## config.mk

```make
export PLATFORM = ihp-sg13g2
export DESIGN_NAME = hazard_fwd_unit
export DESIGN_NICKNAME = d
export VERILOG_FILES = /design/src/rtl/hazard_fwd_unit.sv
export SDC_FILE = /design/constraint.sdc
export NUM_CORES = 1
export LEC_CHECK = 0
export CAP_MARGIN = 15
export CORE_AREA = 24 24 87 90
export CTS_BUF_LIST = sg13g2_buf_8
export DETAILED_ROUTE_END_ITERATION = 10
export DIE_AREA = 0 0 111 114
export DONT_BUFFER_PORTS = 1
export GPL_ROUTABILITY_DRIVEN = 1
export MAX_ROUTING_LAYER = Metal4
export SLEW_MARGIN = 15
export SYNTH_ARGS = -nofsm -noshare
export SYNTH_HDL_FRONTEND = slang
export SYNTH_SLANG_ARGS = --single-unit
```

## constraint.sdc

```tcl
create_clock -name clk -period 1.2 [get_ports clk]
set_input_delay 0.12 -clock clk [delete_from_list [all_inputs] [get_ports clk]]
set_output_delay 0.12 -clock clk [all_outputs]
set_load 0.05 [all_outputs]
```

## src/rtl/hazard_fwd_unit.sv

```systemverilog
// Load-use hazard / operand-forwarding controller; optional HAZARD_STATS_EN adds stall_cnt/flush_cnt ports.
// Latency: fwd_sel/stall/flush/issue combinational from ID inputs + scoreboard; scoreboard updates next edge.
// Backpressure: mem_busy freezes the scoreboard and holds PC/IF-ID; load-use inserts bubbles until forwardable.
module hazard_fwd_unit #(
    parameter int NSTAGES  = 2,
    parameter int REGW     = 5,
    parameter int LOAD_LAT = 1,
    parameter int SELW     = 3
) (
    input  logic            clk,
    input  logic            reset_n,
    input  logic            id_valid,
    input  logic [REGW-1:0] id_rs,
    input  logic [REGW-1:0] id_rt,
    input  logic            id_use_rs,
    input  logic            id_use_rt,
    input  logic            id_wr_en,
    input  logic [REGW-1:0] id_wr_reg,
    input  logic            id_is_load,
    input  logic            br_taken,
    input  logic            mem_busy,
    output logic [SELW-1:0] fwd_sel_a,
    output logic [SELW-1:0] fwd_sel_b,
    output logic            stall,
    output logic            flush,
    output logic            issue
`ifdef HAZARD_STATS_EN
    ,
    output logic [15:0]     stall_cnt,
    output logic [15:0]     flush_cnt
`endif
);

    typedef enum logic [1:0] {RUN, LDSTALL, FREEZE} state_t;

    state_t state_q, state_d;

    // Scoreboard: entry 0 is the instruction now in EX, NSTAGES-1 the oldest.
    logic [NSTAGES-1:0] sb_v;
    logic [NSTAGES-1:0] sb_ld;
    logic [REGW-1:0]    sb_reg [NSTAGES];

    logic [SELW-1:0] sel_a, sel_b;
    logic            haz_a, haz_b, hazard;
    logic            stall_i, flush_i, issue_i, shift_en;

    // Walk oldest to youngest so the youngest match is the one left standing.
    always_comb begin
        sel_a = '0;
        sel_b = '0;
        haz_a = 1'b0;
        haz_b = 1'b0;
        for (int k = NSTAGES - 1; k >= 0; k--) begin
            if (id_use_rs && sb_v[k] && (sb_reg[k] == id_rs) && (id_rs != '0)) begin
                sel_a = SELW'(k + 1);
                haz_a = sb_ld[k] && (k < LOAD_LAT);
            end
            if (id_use_rt && sb_v[k] && (sb_reg[k] == id_rt) && (id_rt != '0)) begin
                sel_b = SELW'(k + 1);
                haz_b = sb_ld[k] && (k < LOAD_LAT);
            end
        end
    end

    assign hazard = id_valid && (haz_a || haz_b);

    // state_d is the mode of the current cycle; state_q remembers the previous one.
    always_comb begin
        state_d = state_q;
        unique case (state_q)
            RUN: begin
                if (mem_busy)
                    state_d = FREEZE;
                else if (hazard && !br_taken)
                    state_d = LDSTALL;
                else
                    state_d = RUN;
            end
            LDSTALL: begin
                if (mem_busy)
                    state_d = FREEZE;
                else if (br_taken || !hazard)
                    state_d = RUN;
                else
                    state_d = LDSTALL;
            end
            FREEZE: begin
                if (mem_busy)
                    state_d = FREEZE;
                else if (hazard && !br_taken)
                    state_d = LDSTALL;
                else
                    state_d = RUN;
            end
            default: state_d = RUN;
        endcase
    end

    always_comb begin
        stall_i  = 1'b0;
        flush_i  = 1'b0;
        issue_i  = 1'b0;
        shift_en = 1'b1;
        unique case (state_d)
            FREEZE: begin
                stall_i  = 1'b1;
                shift_en = 1'b0;
            end
            LDSTALL: stall_i = 1'b1;
            default: begin
                flush_i = br_taken;
                issue_i = id_valid && !br_taken;
            end
        endcase
    end

    always_ff @(posedge clk or negedge reset_n) begin
        if (!reset_n)
            state_q <= RUN;
        else
            state_q <= state_d;
    end

    // Non-issuing cycles (stall, flush) shift a bubble into entry 0.
    always_ff @(posedge clk or negedge reset_n) begin
        if (!reset_n) begin
            sb_v  <= '0;
            sb_ld <= '0;
            for (int k = 0; k < NSTAGES; k++)
                sb_reg[k] <= '0;
        end else if (shift_en) begin
            for (int k = 1; k < NSTAGES; k++) begin
                sb_v[k]   <= sb_v[k-1];
                sb_ld[k]  <= sb_ld[k-1];
                sb_reg[k] <= sb_reg[k-1];
            end
            sb_v[0]   <= issue_i && id_wr_en;
            sb_ld[0]  <= issue_i && id_is_load;
            sb_reg[0] <= issue_i ? id_wr_reg : '0;
        end
    end

    assign fwd_sel_a = reset_n ? sel_a : '0;
    assign fwd_sel_b = reset_n ? sel_b : '0;
    assign stall     = reset_n && stall_i;
    assign flush     = reset_n && flush_i;
    assign issue     = reset_n && issue_i;

`ifdef HAZARD_STATS_EN
    always_ff @(posedge clk or negedge reset_n) begin
        if (!reset_n) begin
            stall_cnt <= '0;
            flush_cnt <= '0;
        end else begin
            if ((state_d == LDSTALL) && (stall_cnt != 16'hFFFF))
                stall_cnt <= stall_cnt + 16'd1;
            if (flush_i && (flush_cnt != 16'hFFFF))
                flush_cnt <= flush_cnt + 16'd1;
        end
    end
`endif

endmodule

```

Word-level counts from Yosys, hierarchy flattened
Index checks and enable logic that the tools add are counted.
{ "totals": {"ff_bits": 15, "input_bits": 24, "output_inout_bits": 9, "wordCells": 59} }
{ "classes": {"n_eq_ne": 8, "muxes": 17, "reduce_logical": 29} }
{ "ops": {"columns": ["cell", "n"], "rows": [
  ["5-bit == test", 4],
  ["1-bit logical AND", 20],
  ["2-bit two-way mux", 7],
  ["5-bit nonzero test", 2],
  ["1-bit two-way mux", 7],
  ["5-bit two-way mux", 1],
  ["2-bit by 1-bit == test with 1-bit output (second input constant)", 2],
  ["2-bit == test (second input constant)", 2],
  ["2-bit case mux with 2 select lines", 1],
  ["2-bit OR reduction", 2],
  ["3-bit two-way mux", 1],
  ["1-bit logical NOT", 2],
  ["2-bit logical NOT", 1],
  ["1-bit logical OR", 2]
]} }

Longest topological paths before layout
{ "logic_depth": {"ltp_word": 15, "depth_mapped": 7, "ltp_nobuf": 5} }

Worst setup path after synthesis
Ideal clock, no wire load.
{ "synth_timing": {"kind": "register to output", "from": "register sb_reg[2] (netlist bit)", "to": "output port fwd_sel_b[1]", "t_arrival_ns": 1.221, "required_time_ns": 1.080, "setup_slack_ns": -0.141, "stages_incl_launch_ff": 5, "path_buffers": 0, "cell_sequence": "dfrbpq_1 xor2_1 nor4_1 nand4_1 nor4_1"} }
{ "synth_between": {"elab_chain_cells": 6} }
{ "synth_rtl": {"columns": ["item", "line", "source"], "rows": [
  ["from (decl)", "41", "logic [REGW-1:0] sb_reg [NSTAGES];"],
  ["from (signal, indexed assignment)", "135", "sb_reg[k] <= sb_reg[k-1];"],
  ["5-bit == test", "58", "if (id_use_rt && sb_v[k] && (sb_reg[k] == id_rt) && (id_rt != '0)) begin"],
  ["1-bit logical AND (2 in a row)", "58", null],
  ["2-bit two-way mux (2 in a row)", "58", null],
  ["3-bit two-way mux", "144", "assign fwd_sel_b = reset_n ? sel_b : '0;"],
  ["to (decl)", "23", "output logic [SELW-1:0] fwd_sel_b,"]
]} }
No other way between the ends.

Final worst setup path
{ "layout_timing": {"from": "register sb_reg[8] (netlist bit)", "to": "output port issue"} }
{ "layout_between": {"elab_chain_cells": 15, "word_cells_on_any_way": 23, "cone_classes": "4 x eq/ne; 8 x mux; 11 x reduce/logical"} }
{ "layout_rtl": {"columns": ["item", "line", "source"], "rows": [
  ["5-bit == test (on tied branches)", "54, 58", null],
  ["1-bit logical AND (on tied branches) (2 in a row)", "54, 58", null],
  ["1-bit two-way mux (on tied branches)", "54, 58", null],
  ["1-bit logical OR (*)", "65", "assign hazard = id_valid && (haz_a || haz_b);"],
  ["1-bit logical AND (*)", "65", null],
  ["1-bit logical NOT", "82", "else if (br_taken || !hazard)"],
  ["1-bit logical OR", "82", null],
  ["1-bit two-way mux", "82", null],
  ["2-bit two-way mux", "80", "if (mem_busy)"],
  ["2-bit case mux with 2 select lines (*)", "70", "unique case (state_q)"],
  ["2-bit == test or 2-bit by 1-bit == test with 1-bit output (tied branches)", "104", "unique case (state_d)"],
  ["2-bit OR reduction (no line) (*)", null, null],
  ["1-bit two-way mux (*)", "104", null],
  ["1-bit logical AND (*)", "147", "assign issue = reset_n && issue_i;"],
  ["to (decl)", "26", "output logic issue"]
]} }
Mark *: on every way between the ends. The rest lies on a longest branch, timed or not.

==> reports/metrics.yaml <==
synth_top_area_share: 0.4137
status: "complete, but fails checks"
vias_per_cell: 5.947
syn-cell-area_mm2: 0.001776
violations: "negative setup slack"
tritoncts: "built"
grt_max_degree: 21
maxSlewViolCount: 0
core_area_mm2: 0.003803
cp-start-kind: "flip-flop"
synth_area_leaders: "dfrbpq_1 41%, xor2_1 14%, mux2_1 6.1%, nand2_1 5.7%, nor4_2 4.9%"
wl_mm: 3.941
drc: 0
synth_area_per_cell_um2: 15.86
die_area_mm2: 0.01265
drt_iter0_drc: 56
path_class: "reg -> out"
rows: 16
cts_buffer_depth: 2
cpLargestDelayFamily: "compound AO/OA/AOI/OAI gates"
fmax_ghz: 0.7874
slowest_delay_ps: 190
timing.final.crit_share: 1.058
cts_root_buffer: "buf_8"
route.metal3.wl_mm: 1.744
hold_slack_ps: 77.32
clk_latency_ps: 140
r2r_start: "sb_reg[8]$_DFFE_PN0N_"
instances_no_fill: 132
wl_metal2_mm: 2.131
hpwl_mm: 3.104
max-vdd-ir-drop_mv: 7.071
r2r_cells: 7
slowest_stage: "dfrbpq_2"
yosysTopAreaCell: "dfrbpq_1"
cp-startpoint: "sb_reg[8]$_DFFE_PN0N_"
mostFrequentLayoutCells: "17 x xor2_1, 14 x inv_1, 14 x nand2_1"
io_buffers: 0
rrSetupSlack_ps: 10
hold_violations: 0
dr.pass1.iters: 4
drv_fanout: 0
setup_ws_ps: -70.03
htree_levels: 2
diodes: 0
final_common_cell: "xor2_1"
worstPathRequired_ps: 1080
r2r-end: "sb_reg[7]$_DFFE_PN0N_"
synth_cells: 112
clock_skew_ps: 1.329
vias: 785
tightestPinTransition_ps: 374.6
multiInputGateArea_um2: 985.2
cap_viol_max_count: 0
endpoint_kind: "primary output"
setup_viol: 4
initial_core_util: 0.4671
synth_seq_area_share: 0.4137
gp_congestion: 0.6360
synth_seq_cells: 15
cp_num_buf_inv: 2
pwr_density_cell_mw_per_mm2: 607.8
drive_above_1_share: 0.2576
fin_util: 0.5720
rsz0062_at_grt: "yes"
cts_made_buffers: 5
crit_top_cell: "buf_8"
postRouteAntennaNets: 0
route.metal4.wl_um: 66
track_usage: 0.06582
slew_headroom: 0.8506
synth-warning-count: 1
antenna_found_initial: 0
p_leak_uw: 0.1141
cp_cell_sequence: "buf_8 > xor2_1 > a221oi_1 > a22oi_1 > o21ai_1 > nor2_2 > buf_8"
clk_pin_slew_ps: 20
grt-ovfl-total: 0
area_delta_synth_final_pct: 22.47
ioPinCount: 33
cp.arrival_ps: 1150
dp.cells: 117
synth_cell_type_count: 23
regArea_um2: 745.7
nets: 157
grt_pass1_wl_mm: 6.084
path_max_fanout: 3
largest_reg_flops: 10
grt_pass1_vias: 849
n_fill_cell: 213
avgRoutedWirePerCell_um: 29.86
post-route-min-period_ps: 1270
clock_sinks: 15
n_tap_cell: 0
die_w_um: 111
die_h_um: 114
hold_path.class: "in -> async"
[where the power goes]
group / switching, µW / internal (µW) / total (µW)
logic: 67.2 / 67.9 / 135
clock network: 141 / 308 / 450
registers: 19.9 / 717 / 737
[worst register-to-register path, stage delays in order (launching register included)]
cell and delay (ps):
dfrbpq_2 190, buf_8 80, xor2_1 100, a221oi_1 140
a22oi_1 160, o21ai_1 180, buf_4 170, o21ai_1 70
[logic make-up after synthesis]
group           count (synthesis)  share of synthesized area
xor+xnor                       19                     0.1553
other cells                     1                   0.004086
simple gates                   41                     0.2309
compound gates                 12                    0.07046
flops                          15                     0.4137
mux                             6                    0.06129
buf+inv                        18                    0.06435
[through the flow]
stage / setup slack (ps) / cell area, µm² / total power [µW] / TNS (ps)
after floorplan: 20.23 / 1809 / 826.1 / 0
final: -70.03 / 2175 / 1322 / -275.1
after CTS: -70.16 / 2094 / 1317 / -131.8
after global routing: -197.0 / 2175 / 1363 / -1461
after detailed placement: -24.72 / 1862 / 849.3 / -131.1
after global placement: 25.19 / 1862 / 845.9 / 0
[cell type report]
type	instances	share of cell area
repair buffers	18	0.1084
clock inverters	1	0.002502
clock buffers	5	0.05421
inverters	13	0.03253
multi-input cells	78	0.4529
flip-flops and latches	15	0.3428
tie cells	2	0.006672
[cell usage after synthesis]
master	instances
a21o_1	1
a221oi_1	2
a22oi_1	1
and2_1	4
buf_1	4
buf_4	1
dfrbpq_1	15
inv_1	13
mux2_1	6
nand2_1	14
nand3b_1	1
nand4_1	3
nor2_1	3
nor2b_1	2
nor3_1	4
nor4_1	4
nor4_2	4
o21ai_1	8
or2_1	1
or2_2	1
tielo	1
xnor2_1	2
xor2_1	17
[how the worst max path moves through the flow]
| stage | to | slack, ps | depth (start not counted) |
|---|---|---|---|
| global placement | sb_ld[0]$_DFFE_PN0N_ | 30 | 6 |
| finish | issue | -70 | 7 |
| global route | fwd_sel_a[1] | -200 | 7 |
| CTS | issue | -70 | 7 |
| floorplan | fwd_sel_a[1] | 20 | 4 |
| detailed placement | sb_reg[5]$_DFFE_PN0N_ | -20 | 6 |
[per-layer routing]
metal   track usage  share of wire
Metal5            -              0
Metal2       0.1238           0.54
Metal3      0.07161           0.44
Metal4            0          0.017
[timing repair]
item	CTS	global route
resized for setup	12	9
endpoints found under the setup margin	12	13
hold buffers	0	0
pin swaps	7	7
setup buffers	5	4
Power figures use the tool's default switching activity.
